===== src/rtl/rx_deframer.sv =====
// rx_deframer: hunts a fixed sync word in a decoded 1-bit AXI-Stream, then emits a fixed-length byte frame.
// Define RX_DEFRAMER_SYNC_TOL_EN to accept a sync word with up to MAX_BIT_ERR flipped bits.
module rx_deframer #(
    parameter logic [31:0] SYNC_WORD     = 32'h1ACFFC1D,
    parameter int unsigned SYNC_LEN      = 32,
    parameter int unsigned PAYLOAD_BYTES = 16,
    parameter int unsigned MAX_BIT_ERR   = 2
) (
    input  logic       clk,
    input  logic       rst,
    input  logic       in_valid,
    input  logic       in_data,
    output logic       in_ready,
    output logic       out_valid,
    output logic [7:0] out_data,
    output logic       out_last,
    input  logic       out_ready,
    output logic       sync_lock,
    output logic       sync_pulse
);

    typedef enum logic {
        HUNT,
        PAYLOAD
    } state_t;

    localparam logic [SYNC_LEN-1:0] SYNC_PAT = SYNC_WORD[SYNC_LEN-1:0];
    localparam logic [5:0]          FILL_MAX = 6'(SYNC_LEN);
    localparam logic [5:0]          FILL_MIN = 6'(SYNC_LEN - 1);
    localparam logic [7:0]          LAST_IDX = 8'(PAYLOAD_BYTES - 1);
`ifdef RX_DEFRAMER_SYNC_TOL_EN
    localparam int unsigned ERR_LIMIT = MAX_BIT_ERR;
`else
    // Exact match only; MAX_BIT_ERR has no effect in this build.
    localparam int unsigned ERR_LIMIT = 0 * MAX_BIT_ERR;
`endif

    state_t                state;
    // Only the newest SYNC_LEN-1 bits are kept: the incoming bit completes the candidate.
    logic [SYNC_LEN-2:0]   sr;
    logic [5:0]            fill;
    logic [2:0]            bit_cnt;
    logic [7:0]            byte_cnt;
    logic [6:0]            asm_q;

    logic [SYNC_LEN-1:0]   candidate;
    logic [SYNC_LEN-1:0]   mismatch;
    int unsigned           err_cnt;
    logic                  sync_hit;
    logic                  in_acc;
    logic                  out_acc;
    logic                  last_byte;

    assign in_ready  = (state == HUNT) || !out_valid || out_ready;
    assign in_acc    = in_valid && in_ready;
    assign out_acc   = out_valid && out_ready;
    assign candidate = {sr, in_data};
    assign mismatch  = candidate ^ SYNC_PAT;
    assign last_byte = (byte_cnt == LAST_IDX);

    always_comb begin
        err_cnt = 0;
        for (int unsigned i = 0; i < SYNC_LEN; i++) begin
            err_cnt = err_cnt + {31'd0, mismatch[i]};
        end
    end

    assign sync_hit = (fill >= FILL_MIN) && (err_cnt <= ERR_LIMIT);

    always_ff @(posedge clk or negedge rst) begin
        if (!rst) begin
            state      <= HUNT;
            sr         <= '0;
            fill       <= '0;
            bit_cnt    <= '0;
            byte_cnt   <= '0;
            asm_q      <= '0;
            out_valid  <= 1'b0;
            out_data   <= '0;
            out_last   <= 1'b0;
            sync_lock  <= 1'b0;
            sync_pulse <= 1'b0;
        end else begin
            sync_pulse <= 1'b0;
            if (out_acc) begin
                out_valid <= 1'b0;
                out_last  <= 1'b0;
            end
            case (state)
                HUNT: begin
                    if (in_acc) begin
                        sr <= candidate[SYNC_LEN-2:0];
                        if (fill != FILL_MAX) begin
                            fill <= fill + 6'd1;
                        end
                        if (sync_hit) begin
                            state      <= PAYLOAD;
                            bit_cnt    <= '0;
                            byte_cnt   <= '0;
                            sync_lock  <= 1'b1;
                            sync_pulse <= 1'b1;
                        end
                    end
                end
                PAYLOAD: begin
                    if (in_acc) begin
                        asm_q   <= {asm_q[5:0], in_data};
                        bit_cnt <= bit_cnt + 3'd1;
                        // A completed byte overrides the accept-clear above, giving no bubble.
                        if (bit_cnt == 3'd7) begin
                            out_data  <= {asm_q, in_data};
                            out_valid <= 1'b1;
                            out_last  <= last_byte;
                            byte_cnt  <= byte_cnt + 8'd1;
                            if (last_byte) begin
                                state     <= HUNT;
                                sync_lock <= 1'b0;
                                sr        <= '0;
                                fill      <= '0;
                            end
                        end
                    end
                end
                default: state <= HUNT;
            endcase
        end
    end

endmodule


===== config.mk =====
export PLATFORM = ihp-sg13g2
export DESIGN_NAME = rx_deframer
export DESIGN_NICKNAME = d
export VERILOG_FILES = /design/src/rtl/rx_deframer.sv
export SDC_FILE = /design/constraint.sdc
export NUM_CORES = 1
export LEC_CHECK = 0
export BUFFER_PORTS_ARGS = -buffer_cell sg13g2_buf_2
export CAP_MARGIN = 20
export CORE_MARGIN = 17
export CORE_UTILIZATION = 64
export CTS_CLUSTER_DIAMETER = 30
export DETAILED_ROUTE_END_ITERATION = 8
export MAX_ROUTING_LAYER = Metal4
export PLACE_DENSITY = 0.87
export SETUP_SLACK_MARGIN = 0.15
export SLEW_MARGIN = 20
export SYNTH_ARGS = -nofsm -noshare
export SYNTH_HDL_FRONTEND = slang
export SYNTH_SLANG_ARGS = --single-unit

===== constraint.sdc =====
create_clock -name clk -period 3.7 [get_ports clk]
set_input_delay 0.555 -clock clk [delete_from_list [all_inputs] [get_ports clk]]
set_output_delay 0.555 -clock clk [all_outputs]
set_load 0.005 [all_outputs]

===== ihp-sg13g2_excerpts/config.mk =====
# From ihp-sg13g2/config.mk (excerpt)
# The design's config.mk overrides what is set with ?=.
export DONT_USE_CELLS += \
sg13g2_lgcp_1 \
sg13g2_sighold \
sg13g2_slgcp_1 \
sg13g2_dfrbp_2
export MIN_ROUTING_LAYER    ?= Metal2
export MAX_ROUTING_LAYER    ?= Metal5

===== ihp-sg13g2_excerpts/tech.lef =====
# From ihp-sg13g2/lef/sg13g2_tech.lef (excerpt)
LAYER Metal2
  TYPE ROUTING ;
  DIRECTION VERTICAL ;
  PITCH 0.48 ;
  WIDTH 0.20 ;
END Metal2
LAYER Metal3
  TYPE ROUTING ;
  DIRECTION HORIZONTAL ;
  PITCH 0.42 ;
  WIDTH 0.20 ;
END Metal3
LAYER Metal4
  TYPE ROUTING ;
  DIRECTION VERTICAL ;
  PITCH 0.48 ;
  WIDTH 0.20 ;
END Metal4
LAYER Metal5
  TYPE ROUTING ;
  DIRECTION HORIZONTAL ;
  PITCH 0.42 ;
  WIDTH 0.20 ;
END Metal5
# From ihp-sg13g2/lef/sg13g2_stdcell.lef (excerpt)
SITE CoreSite
  CLASS CORE ;
  SIZE 0.48 BY 3.78 ;
END CoreSite

===== ihp-sg13g2_excerpts/setRC.tcl =====
# From ihp-sg13g2/setRC.tcl (excerpt)
# Resistance in kohm and capacitance in pF, per um of wire. Final timing uses extracted values instead.
set_layer_rc -layer Metal2 -resistance 2.53519E-03 -capacitance 1.69121E-04
set_layer_rc -layer Metal3 -resistance 1.54329E-03 -capacitance 1.82832E-04
set_layer_rc -layer Metal4 -resistance 6.31424E-04 -capacitance 1.66454E-04
set_layer_rc -layer Metal5 -resistance 6.84051E-04 -capacitance 8.57431E-05
set_wire_rc -signal -resistance 2.07259E-03 -capacitance 1.73072E-04
set_wire_rc -clock -resistance 2.48603E-03 -capacitance 1.44812E-04

===== ihp-sg13g2_excerpts/cells.lib =====
/* Excerpt of the cell library that the flow read, with its values unchanged. It holds, for a
   selection of cell families, the type with the most instances after synthesis of run 1. It also
   covers part of the worst setup path after layout of run 1. Some of that path's arcs have their
   delay table, with only the index points near the path's slews and loads. Where several tables fit
   an arc's edges, the slowest sets its delay; tables that set no delay on this path are left out.
   The other tables are samples, cut to their first index points. Other cells, attributes and tables
   are omitted. */
/* ihp-sg13g2/lib/sg13g2_stdcell_typ_1p20V_25C.lib */
library (sg13g2_stdcell_typ_1p20V_25C) {
  delay_model : table_lookup;
  capacitive_load_unit (1,pf);
  leakage_power_unit : "1pW";
  time_unit : "1ns";
  voltage_unit : "1V";
  nom_temperature : 25;
  nom_voltage : 1.2;
  operating_conditions (sg13g2_stdcell_typ_1p20V_25C) {
    process : 1;
    temperature : 25;
    voltage : 1.2;
  }
  power_lut_template (POWER_7x7ds1) {
    variable_1 : input_transition_time;
    variable_2 : total_output_net_capacitance;
  }
  lu_table_template (TIMING_DELAY_7x7ds1) {
    variable_1 : input_net_transition;
    variable_2 : total_output_net_capacitance;
  }
  power_lut_template (passive_POWER_7x1ds1) {
    variable_1 : input_transition_time;
  }
  cell (sg13g2_a221oi_1) {
    area : 14.5152;
    pin (Y) {
      direction : "output";
      function : "!((A1*A2)+(B1*B2)+C1)";
      timing () {
        related_pin : "A1";
        timing_sense : negative_unate;
        timing_type : combinational;
        when : "(A2 * B1 * !B2 * !C1)";
        cell_rise (TIMING_DELAY_7x7ds1) {
          index_1 ("0.0186, 0.0966");
          index_2 ("0.001, 0.0234");
          values ( \
            "0.10679, 0.30735", \
            "0.135137, 0.3378" \
          );
        }
      }
    }
    pin (A1) {
      direction : "input";
      capacitance : 0.00296655;
      rise_capacitance : 0.00294125;
      fall_capacitance : 0.00299185;
    }
    pin (A2) {
      direction : "input";
      capacitance : 0.00300247;
      rise_capacitance : 0.00305076;
      fall_capacitance : 0.00295419;
    }
    pin (B1) {
      direction : "input";
      capacitance : 0.00292453;
      rise_capacitance : 0.00291621;
      fall_capacitance : 0.00293285;
    }
    pin (B2) {
      direction : "input";
      capacitance : 0.00302059;
      rise_capacitance : 0.00308525;
      fall_capacitance : 0.00295594;
    }
    pin (C1) {
      direction : "input";
      capacitance : 0.0028559;
      rise_capacitance : 0.00293337;
      fall_capacitance : 0.00277843;
    }
  }
  cell (sg13g2_a22oi_1) {
    area : 10.8486;
    cell_leakage_power : 138.865;
    pin (Y) {
      direction : "output";
      function : "!((A1*A2)+(B1*B2))";
      internal_power () {
        related_pin : "B2";
        rise_power (POWER_7x7ds1) {
          index_1 ("0.0186, 0.0966, 0.174");
          index_2 ("0.001, 0.0234");
          values ( \
            "0.00281697, 0.00308297", \
            "0.0025287, 0.00283682", \
            "0.00258575, 0.00281569" \
          );
        }
      }
    }
    pin (A1) {
      direction : "input";
      capacitance : 0.00310361;
      rise_capacitance : 0.00308057;
      fall_capacitance : 0.00312665;
    }
    pin (A2) {
      direction : "input";
      capacitance : 0.00309569;
      rise_capacitance : 0.00314706;
      fall_capacitance : 0.00304433;
    }
    pin (B1) {
      direction : "input";
      capacitance : 0.00303787;
      rise_capacitance : 0.00317505;
      fall_capacitance : 0.0029007;
    }
    pin (B2) {
      direction : "input";
      capacitance : 0.00301539;
      rise_capacitance : 0.00307879;
      fall_capacitance : 0.002952;
    }
  }
  cell (sg13g2_and4_2) {
    area : 16.3296;
    pin (X) {
      direction : "output";
      function : "(A*B*C*D)";
      timing () {
        related_pin : "B";
        timing_sense : positive_unate;
        timing_type : combinational;
        cell_rise (TIMING_DELAY_7x7ds1) {
          index_1 ("0.174, 0.3294, 0.6408");
          index_2 ("0.001, 0.0468, 0.078");
          values ( \
            "0.213057, 0.31363, 0.361474", \
            "0.255704, 0.359395, 0.407489", \
            "0.320903, 0.430683, 0.48027" \
          );
        }
      }
    }
    pin (A) {
      direction : "input";
      capacitance : 0.00237367;
      rise_capacitance : 0.00236495;
      fall_capacitance : 0.0023824;
    }
    pin (B) {
      direction : "input";
      capacitance : 0.00249258;
      rise_capacitance : 0.00253172;
      fall_capacitance : 0.00245345;
    }
    pin (C) {
      direction : "input";
      capacitance : 0.00249039;
      rise_capacitance : 0.00253879;
      fall_capacitance : 0.00244199;
    }
    pin (D) {
      direction : "input";
      capacitance : 0.0024971;
      rise_capacitance : 0.00255491;
      fall_capacitance : 0.00243929;
    }
  }
  cell (sg13g2_buf_1) {
    area : 7.2576;
    pin (X) {
      direction : "output";
      function : "A";
      timing () {
        related_pin : "A";
        timing_sense : positive_unate;
        timing_type : combinational;
        cell_rise (TIMING_DELAY_7x7ds1) {
          index_1 ("0.0186, 0.0966, 0.174");
          index_2 ("0.0234, 0.039, 0.0648");
          values ( \
            "0.115315, 0.158891, 0.230819", \
            "0.149228, 0.192875, 0.26469", \
            "0.170779, 0.214343, 0.286279" \
          );
        }
      }
    }
    pin (A) {
      direction : "input";
      capacitance : 0.00226339;
      rise_capacitance : 0.00229273;
      fall_capacitance : 0.00223405;
    }
  }
  cell (sg13g2_dfrbpq_1) {
    area : 48.9888;
    cell_leakage_power : 510.516;
    pin (Q) {
      direction : "output";
      function : "IQ";
    }
    pin (CLK) {
      direction : "input";
      capacitance : 0.00276968;
      rise_capacitance : 0.00296935;
      fall_capacitance : 0.00253673;
      internal_power () {
        rise_power (passive_POWER_7x1ds1) {
          index_1 ("0.0186, 0.0966");
          values ( \
            "0.0110468, 0.0106605" \
          );
        }
      }
    }
    pin (D) {
      direction : "input";
      capacitance : 0.00141962;
      rise_capacitance : 0.00140953;
      fall_capacitance : 0.00142972;
    }
    pin (RESET_B) {
      direction : "input";
      capacitance : 0.00508666;
      rise_capacitance : 0.00509659;
      fall_capacitance : 0.00507838;
    }
    ff (IQ,IQN) {
      clear : "RESET_B'";
      clocked_on : "CLK";
      next_state : "D";
    }
  }
  cell (sg13g2_inv_1) {
    area : 5.4432;
    cell_leakage_power : 63.0032;
    pin (Y) {
      direction : "output";
      function : "!(A)";
    }
    pin (A) {
      direction : "input";
      capacitance : 0.00286745;
      rise_capacitance : 0.0029192;
      fall_capacitance : 0.00281571;
    }
  }
  cell (sg13g2_xnor2_1) {
    area : 14.5152;
    pin (Y) {
      direction : "output";
      function : "!(A^B)";
      timing () {
        related_pin : "A";
        timing_sense : non_unate;
        timing_type : combinational;
        cell_rise (TIMING_DELAY_7x7ds1) {
          index_1 ("0.0186, 0.0966, 0.174");
          index_2 ("0.001, 0.0234, 0.039");
          values ( \
            "0.0543961, 0.186415, 0.276347", \
            "0.0819378, 0.218583, 0.308879", \
            "0.0990472, 0.246367, 0.337443" \
          );
        }
      }
    }
    pin (A) {
      direction : "input";
      capacitance : 0.00562179;
      rise_capacitance : 0.00565498;
      fall_capacitance : 0.0055886;
    }
    pin (B) {
      direction : "input";
      capacitance : 0.00508831;
      rise_capacitance : 0.00510961;
      fall_capacitance : 0.00506701;
    }
  }
}

# Use of the excerpt's cells after synthesis of run 1
synth_cell_usage:
  columns: ["lib_cell", "n", "area_um2"]
  rows:
  - ["dfrbpq_1", 68, 3331.2]
  - ["inv_1", 38, 206.8]
  - ["a22oi_1", 31, 336.3]
  - ["xnor2_1", 13, 188.7]
  - ["buf_1", 8, 58.1]
  - ["and4_2", 1, 16.3]
  - ["a221oi_1", 1, 14.5]
  - ["types not in the excerpt (24)", 159, 1770.9]
  - ["all cells", 319, 5922.8]

# Worst setup path after layout of run 1, arc by arc
# With extracted wires. A load is pins plus wire; the timer also models wire resistance, so a delay can differ from the table's value at that load.
layout_path_start:
  path_kind: "input port to flip-flop"
  input_arrival_ns: 0.5550
layout_arcs:
  columns: ["lib_cell", "arc", "edge_in_out", "wire_delay_in_ns", "input_transition_ns", "fanout", "output_load_pF", "arc_delay_ns", "t_out_ns"]
  rows:
  - ["buf_2", "A to X", "rise to rise", 0.0000, 0.0001, 6, 0.0268, 0.0864, 0.6414]
  - ["xnor2_1", "A to Y", "rise to rise", 0.0004, 0.0635, 4, 0.0243, 0.2100, 0.8518]
  - ["mux2_1", "S to X", "rise to fall", 0.0002, 0.2234, 2, 0.0066, 0.2194, 1.0714]
  - ["or2_1", "A to X", "fall to fall", 0.0000, 0.0443, 2, 0.0086, 0.1243, 1.1957]
  - ["a221oi_1", "A1 to Y", "fall to rise", 0.0001, 0.0436, 3, 0.0121, 0.2153, 1.4110]
  - ["and4_2", "B to X", "rise to rise", 0.0002, 0.2118, 5, 0.0191, 0.2634, 1.6746]
  - ["buf_1", "A to X", "rise to rise", 0.0001, 0.0736, 8, 0.0388, 0.1817, 1.8564]
  - ["a21o_1", "B1 to X", "rise to rise", 0.0008, 0.1631, 1, 0.0022, 0.1088, 1.9660]
layout_capture:
  arrival_ns: 1.9660
  t_required_ns: 3.9121
  slack_ns: 1.9461

==> results of run 1 <==
==> area by class of cell <==
| cell class | instances | share of cell area (%) |
|---|---|---|
| repair buffers | 43 | 5.215 |
| clock inverters | 12 | 0.9934 |
| clock buffers | 17 | 5.960 |
| flip-flops and latches | 68 | 50.66 |
| inverters | 38 | 3.146 |
| multi-input cells | 200 | 34.02 |
==> worst paths after layout <==
path                           from         to  slack (ns)  depth (start not counted)
setup / recovery            in_data  sync_lock        1.95                          8
min in group asynchronous       rst      sr[8]        0.45                          1
setup reg to reg             sr[29]  sync_lock        2.02                          7
max in group asynchronous       rst   asm_q[6]        2.52                          4
hold / removal             out_last   out_last        0.30                          2
hold reg to reg            out_last   out_last        0.30                          2
==> worst min-delay path: stages, from the launching register on <==
cell      delay, ns
dfrbpq_1       0.18
nand2_1        0.04
o21ai_1        0.05
==> per-layer routing <==
metal	part of all wire [%]	GRT usage (%)	up-vias
Metal1	-	-	1270
Metal2	56	20.66	1095
Metal3	41	11.21	74
Metal4	3.3	0	0
Metal5	0	-	-
==> flip-flops by register name, indices dropped and copies added (netlist names) <==
register    count
out_data        8
fill            6
out_valid       1
asm_q           7
sync_lock       1
out_last        1
sync_pulse      1
byte_cnt        8
sr             31
state           1
bit_cnt         3
==> metrics by stage <==
stage / util [%] / cell area (sq um) / cells / setup WS (ns) / hold WS, ns
global placement: 70.60 / 6118 / 349 / 1.690 / 0.2806
finish: 75.88 / 6575 / 378 / 1.946 / 0.3016
detailed placement: 70.60 / 6118 / 349 / 1.645 / 0.2989
CTS: 75.88 / 6575 / 378 / 1.980 / 0.3078
floorplan: - / 5924 / 319 / 1.963 / 0.2798
global route: 75.88 / 6575 / 378 / 1.776 / 0.3235
==> cells by family after synthesis <==
family / share of synthesized area [%]
mux: 6.862
xor+xnor: 5.147
flops: 56.24
buf+inv: 6.004
compound gates: 10.52
simple gates: 15.23
==> cells in the mapped netlist, types with 9 or more instances <==
| master | count | area, sq um |
|---|---|---|
| inv_1 | 38 | 206.8 |
| dfrbpq_1 | 68 | 3331 |
| nand2b_1 | 9 | 81.65 |
| nor2_1 | 16 | 116.1 |
| xnor2_1 | 13 | 188.7 |
| a21oi_1 | 11 | 99.79 |
| a22oi_1 | 31 | 336.3 |
| mux2_1 | 18 | 326.6 |
| nand2_1 | 20 | 145.2 |
| nand4_1 | 10 | 108.9 |
| o21ai_1 | 12 | 108.9 |
==> report_power, final <==
part           internal (uW)  switching [uW]
Sequential              1140            48.9
Combinational           99.4            70.5
Clock                    335             202
Total                   1570             321
==> metrics, run 1 <==
# rows=24; routed wl Metal4=300 um; register area share after synthesis=56.24%; Clock Path Buffers=2; final setup TNS=0 ns; vias in the first global route=2457; Area growth, synth to finish=11.00%; commonest cells after routing, fill and taps aside=68 x dfrbpq_1, 50 x inv_1, 31 x a22oi_1; die area=16950 sq um; synthesized cell area=5924 sq um; Slowest cell on crit path=and4_2; slowest stage delay, CP=0.26 ns; unrepaired setup endpoints after global routing=no; CTS buffer count=17; starting density of the core=68.36%; CP max FO=8; IO buf count=17; Post-Route WL=8.980 mm; final setup vio count=0; Synth Instances=319; Vias per Instance=6.452; Required @ worst endpoint=3.91 ns; post-DP HPWL=6.649 mm; Syn Nets=324; pins over their fanout limit=1; critical path class=in -> reg; Nets=373; post-route ant nets=0; Buf/Inv on CP=2; core area=8666 sq um; 1st-pass router iterations=4; Reg area=3331 sq um; Worst slew margin=87.75%; FILL cells=354; Hold Vio Cnt, Final=0; maximum VDD drop=2.067 mV; Netlist cell types=31; PostCTS Resize Cnt=0; commonest non-fill, non-tap cell in the layout=dfrbpq_1; via count=2439; clk root buf=buf_4; Die Y=130.2 um; Tcrit/Tclk final=47.40%; n_diodes=0; DRT Metal2 WL=5.018 mm; first-pass GRT wire length=14.93 mm; crit path cell chain=buf_2 > xnor2_1 > mux2_1 > or2_1 > a221oi_1 > and4_2 > buf_1 > a21o_1; WL Metal3=3.661 mm; Leak=0.1714 uW; tap cell count=0; share of post-route cells with drive strength above 1=10.58%; Post-CTS Setup Repair Bufs=0; overall power=1895 uW; post-route minimum period=1.754 ns; wire length per cell=23.76 um; initial antenna violation count=0; clk_skew=0.004781 ns; final slew viol count=0; status=complete, but fails checks; MaxCap Viol Count=0; #FFs+latches synth=68; footprint of the multi-input gates=2237 sq um; drt first-iter violations=176; CP delay by family, top=simple AND/OR/NAND/NOR gates; IO Pins=18; Clock Latency Late Sink=0.33 ns; largest net degree at the start of global routing=17; GRT Util Overall=10.68%; CTS clk-pin slew, worst paths=0.03 ns; type of the worst min-delay path=reg -> reg; PwrDens=288.2 nW/um^2; hold buffers post-CTS=0; failing checks=max-fanout violations; synth warn=1; Primary FF master, synth=dfrbpq_1; CTS tree=built; Fmax achieved=0.5702 GHz; chip width=130.2 um; Worst setup SP type=primary input; DRC=0; CTS sink cnt=68; element type at the critical path end=flip-flop; Congestion Overflow GR=0; Worst Max-Slew Pin Slew=0.3071 ns; H-tree lvl count=4; Mean Syn Cell Area=18.57 sq um; Worst EP arrival=1.97 ns; GP Congestion=0.5623
No activity file was read; power rests on OpenSTA's default activity.
==> run 2, diff against run 1 <==
--- a/config.mk
+++ b/config.mk
@@ -8,11 +8,11 @@
 export BUFFER_PORTS_ARGS = -buffer_cell sg13g2_buf_2
 export CAP_MARGIN = 20
 export CORE_MARGIN = 17
-export CORE_UTILIZATION = 64
+export CORE_UTILIZATION = 54
 export CTS_CLUSTER_DIAMETER = 30
 export DETAILED_ROUTE_END_ITERATION = 8
 export MAX_ROUTING_LAYER = Metal4
-export PLACE_DENSITY = 0.87
+export PLACE_DENSITY = 0.78
 export SETUP_SLACK_MARGIN = 0.15
 export SLEW_MARGIN = 20
 export SYNTH_ARGS = -nofsm -noshare
==> constraint.sdc (replaced) <==
create_clock -name clk -period 1.4 [get_ports clk]
set_input_delay 0.21 -clock clk [delete_from_list [all_inputs] [get_ports clk]]
set_output_delay 0.21 -clock clk [all_outputs]
set_load 0.005 [all_outputs]
==> metrics, run 2 (synthesis results as in run 1) <==
status=complete, but fails checks; failing checks=max-fanout violations; Required @ worst endpoint=1.61 ns; Clock Latency Late Sink=0.34 ns; DRC=0; FILL cells=508; slowest stage delay, CP=0.25 ns; CTS sink cnt=68; first-pass GRT wire length=16.11 mm; PwrDens=711.7 nW/um^2; placed instance area=6461 sq um; GP Congestion=0.5519; via count=2675; H-tree lvl count=4; overall power=5105 uW; power share of the sequential group=61.5%; vias in the first global route=2715; sw frac=17.24%; hold_ws=0.1168 ns; Worst setup SP type=flip-flop; CTS buffer count=17; post-route ant nets=0; final slew viol count=0; chip width=138.7 um; IO Pins=18; Int Pwr=4224 uW; core area=10630 sq um; share of post-route cells with drive strength above 1=18.22%; final core occ=67.47%; largest register by flop count=sr; Worst EP arrival=1.60 ns; 1st-pass router iterations=4; commonest non-fill, non-tap cell in the layout=buf_1; Die Y=138.7 um; Leak=0.2605 uW; Net Sw Power=880.1 uW; post-DP HPWL=7.260 mm; n_diodes=0; Clock Path Buffers=2; GRT Util Overall=10.30%; tap cell count=0; pins over their fanout limit=1; starting density of the core=55.73%; wire length per cell=22.44 um; crit path cell chain=nand4_1 > or4_1 > or4_1 > nor4_2 > and4_2 > buf_2 > o21ai_1; Clock Power Share=28.7%; Largest register FFs=31; Slowest cell on crit path=and4_2; final setup vio count=0; CTS tree=built; Non-Filler Instances=439; Worst slew margin=89.08%; Hold Vio Cnt, Final=0; die area=19250 sq um; CTS clk-pin slew, worst paths=0.03 ns; critical path class=reg -> reg; type of the worst min-delay path=in -> async; Congestion Overflow GR=0; clk root buf=buf_4; Largest regs=sr x31, byte_cnt x8, out_data x8; Design Area, Final=7172 sq um; IO buf count=17; Post-Route WL=9.851 mm; CP max FO=6; Buf/Inv on CP=1; cell repeated most along the worst path=or4_1; Nets=431; Area growth, synth to finish=21.07%; CP delay by family, top=simple AND/OR/NAND/NOR gates; Worst Max-Slew Pin Slew=0.2738 ns; initial antenna violation count=0; Vias per Instance=6.093; clk_skew=0.01587 ns; # rows=27; post-route minimum period=1.390 ns; number of cells after detailed placement=391; commonest cells after routing, fill and taps aside=64 x buf_1, 61 x dfrbpq_1, 50 x inv_1; largest net degree at the start of global routing=17; element type at the critical path end=flip-flop; drt first-iter violations=171; Fmax achieved=0.7195 GHz; Comb power frac=9.8%; maximum VDD drop=5.541 mV; unrepaired setup endpoints after global routing=yes; Tcrit/Tclk final=99.27%; MaxCap Viol Count=0
-- run 2: timing repair --
| item | in CTS | in global routing |
|---|---|---|
| hold endpoints to repair | 0 | 0 |
| gates resized for setup | 4 | 26 |
| endpoints found under the setup margin | 20 | 48 |
| setup buffers | 3 | 13 |
| pin swaps | 9 | 8 |
| hold buffers | 0 | 0 |
-- run 2: power by group through the flow --
| stage | clock (uW) | combinational (uW) | sequential (uW) |
|---|---|---|---|
| 4_1_cts | 1500 | 461 | 3140 |
| 3_3_place_gp | 0 | 442 | 3150 |
| 2_1_floorplan | 0 | 271 | 3140 |
| 6_report | 1470 | 500 | 3140 |
| 5_1_grt | 1590 | 551 | 3160 |
| 3_5_place_dp | 0 | 457 | 3170 |
-- run 2: path summary, 6_finish.rpt --
check / slack [ns] / from / depth (start not counted) / end
setup / recovery: 0.01 / sr[3] / 7 / byte_cnt[0]
hold / removal: 0.12 / rst / 1 / sr[11]
setup reg to reg: 0.01 / sr[3] / 7 / byte_cnt[0]
hold reg to reg: 0.32 / asm_q[6] / 1 / asm_q[6]
max in group asynchronous: 0.89 / rst / 3 / out_valid
min in group clk: 0.15 / out_ready / 4 / out_last
-- run 2: stage by stage --
step           TNS [ns]  setup slack [ns]
2_1_floorplan         0           0.02769
3_3_place_gp    -0.5037          -0.06196
3_5_place_dp    -0.7367          -0.08468
4_1_cts               0           0.01608
5_1_grt         -0.9562           -0.1030
6_report              0           0.01017
-- run 2: final cells by class --
type	count	area (sq um)	share of cell area [%]
flip-flops and latches	68	3344	46.62
clock buffers	20	413.7	5.768
multi-input cells	200	2297	32.03
inverters	38	206.8	2.884
clock inverters	12	65.32	0.9107
repair buffers	101	845.5	11.79
-- run 2: metal layers --
| metal | vias up | global-route usage [%] | part of all wire, % | wire, um |
|---|---|---|---|---|
| Metal3 | 66 | 11.17 | 42 | 4103 |
| Metal4 | 0 | 0.02422 | 3.4 | 334 |
| Metal1 | 1394 | - | - | - |
| Metal2 | 1215 | 19.40 | 55 | 5414 |
| Metal5 | - | - | 0 | 0 |
-- run 2: worst register-to-register path, delay by kind of cell, from the launching register on --
kind	cells	stage delay, ns
AOI/OAI and AO/OA	1	0.05
buffers and inverters	1	0.10
DFF	1	0.19
and+or+nand+nor	5	0.92
==> run 3, diff against run 2 <==
--- a/config.mk
+++ b/config.mk
@@ -7,7 +7,7 @@
 export LEC_CHECK = 0
 export BUFFER_PORTS_ARGS = -buffer_cell sg13g2_buf_2
 export CAP_MARGIN = 20
-export CORE_MARGIN = 17
+export CORE_MARGIN = 20
 export CORE_UTILIZATION = 54
 export CTS_CLUSTER_DIAMETER = 30
 export DETAILED_ROUTE_END_ITERATION = 8
==> metrics, run 3 (synthesis results as in run 1) <==
status=complete, but fails checks; failing checks=max-fanout violations; Worst EP arrival=1.56 ns; critical path class=reg -> reg; post-route minimum period=1.350 ns; wire length per cell=23.44 um; commonest non-fill, non-tap cell in the layout=dfrbpq_1; Buf/Inv on CP=1; Worst slew margin=90.82%; CTS clk-pin slew, worst paths=0.03 ns; type of the worst min-delay path=in -> reg; Area growth, synth to finish=23.40%; final slew viol count=0; Design Area, Final=7310 sq um; Largest register FFs=31; cell repeated most along the worst path=or4_1; Nets=424; Tcrit/Tclk final=96.44%; clk root buf=buf_4; post-DP HPWL=7.320 mm; commonest cells after routing, fill and taps aside=61 x dfrbpq_1, 60 x buf_1, 50 x inv_1; die area=20950 sq um; Largest regs=sr x31, byte_cnt x8, out_data x8; Net Sw Power=857.2 uW; Die Y=144.7 um; clk_skew=0.003978 ns; vias in the first global route=2689; Fmax achieved=0.7406 GHz; initial antenna violation count=0; unrepaired setup endpoints after global routing=yes; Vias per Instance=6.100; CTS buffer count=17; sw frac=17.01%; GRT Util Overall=9.382%; CTS sink cnt=68; Slowest cell on crit path=or4_1; Post-Route WL=10.05 mm; chip width=144.7 um; Worst setup SP type=flip-flop; CP max FO=8; CP delay by family, top=simple AND/OR/NAND/NOR gates; post-route ant nets=0; Worst Setup EP=byte_cnt[0]; # rows=27; 1st-pass router iterations=4; CTS tree=built; largest register by flop count=sr; Hold Vio Cnt, Final=0; share of post-route cells with drive strength above 1=17.02%; PwrDens=689.5 nW/um^2; pins over their fanout limit=1; power share of the sequential group=62.3%; starting density of the core=55.73%; placed instance area=6465 sq um; Worst R2R Start=sr[15]; first-pass GRT wire length=16.11 mm; maximum VDD drop=5.375 mV; DRC=0; H-tree lvl count=4; Worst Max-Slew Pin Slew=0.2303 ns; final setup vio count=0; worst r2r dst=byte_cnt[0]; Congestion Overflow GR=0; core area=10630 sq um; n_diodes=0; IO Pins=18; Comb power frac=9.2%; hold buffers post-CTS=0; flop-to-flop setup slack=0.05 ns; Leak=0.2619 uW; r2r worst-path depth=7; via count=2617; drt first-iter violations=195; Clock Latency Late Sink=0.33 ns; overall power=5040 uW; Levels on crit path=7; IO buf count=17; GP Congestion=0.6168; Int Pwr=4183 uW; slowest stage delay, CP=0.23 ns; Clock Power Share=28.5%; largest net degree at the start of global routing=17; Non-Filler Instances=429; Required @ worst endpoint=1.61 ns; Clock Path Buffers=2; tap cell count=0; element type at the critical path end=flip-flop; hold_ws=0.1140 ns; number of cells after detailed placement=388; MaxCap Viol Count=0; Critical Path Start=sr[15]; crit path cell chain=a21oi_2 > or4_1 > or4_1 > nor4_2 > and4_2 > buf_8 > o21ai_1; final core occ=68.77%
==> run 3: worst min-delay path by stage <==
stage | startpoint | to | slack (ns) | depth (start not counted)
2_1_floorplan | out_last | out_last | 0.28 | 2
3_3_place_gp | out_last | out_last | 0.28 | 2
3_5_place_dp | out_last | out_last | 0.29 | 2
4_1_cts | out_ready | out_last | 0.11 | 4
5_1_grt | rst | sr[3] | 0.12 | 1
6_report | out_ready | out_last | 0.11 | 4
==> run 3: through the flow <==
step           setup slack (ns)  setup TNS, ns
2_1_floorplan           0.02769              0
3_3_place_gp           -0.01375       -0.02937
3_5_place_dp           -0.04946        -0.2385
4_1_cts                 0.05968              0
5_1_grt                -0.02582       -0.05884
6_report                0.04982              0
==> run 3: metal layers <==
metal | vias up | routed length (um) | GRT usage [%]
Metal5 | - | 0 | -
Metal2 | 1181 | 5596 | 17.39
Metal3 | 65 | 4144 | 10.15
Metal4 | 0 | 314 | 0.3513
Metal1 | 1371 | - | -
==> run 3: worst min-delay path, stage by stage <==
cell and delay [ns]:
buf_2 0.06, nand2_1 0.05, nand2_1 0.05, o21ai_1 0.05
==> run 3: power by group through the flow <==
stage / Clock, uW / Sequential, uW / Combinational (uW)
floorplan: 0 / 3140 / 271
global placement: 0 / 3150 / 448
detailed placement: 0 / 3160 / 463
CTS: 1460 / 3140 / 470
global route: 1540 / 3170 / 518
finish: 1440 / 3140 / 465
==> run 3: layout make-up <==
| class | count | area [sq um] |
|---|---|---|
| Clock buffer | 17 | 391.9 |
| Clock inverter | 12 | 65.32 |
| Fill cell | 478 | 3320 |
| Inverter | 38 | 206.8 |
| Multi-Input combinational cell | 200 | 2284 |
| Sequential cell | 68 | 3344 |
| Timing Repair Buffer | 94 | 1018 |
==> run 3: timing repair <==
| action | 4_1_cts | 5_1_grt |
|---|---|---|
| cloned | 0 | 0 |
| endpoints found under the hold margin | 0 | 0 |
| setup buffers | 3 | 9 |
| pin swaps | 14 | 14 |
| resized for setup | 7 | 30 |
| endpoints found under the setup margin | 28 | 51 |
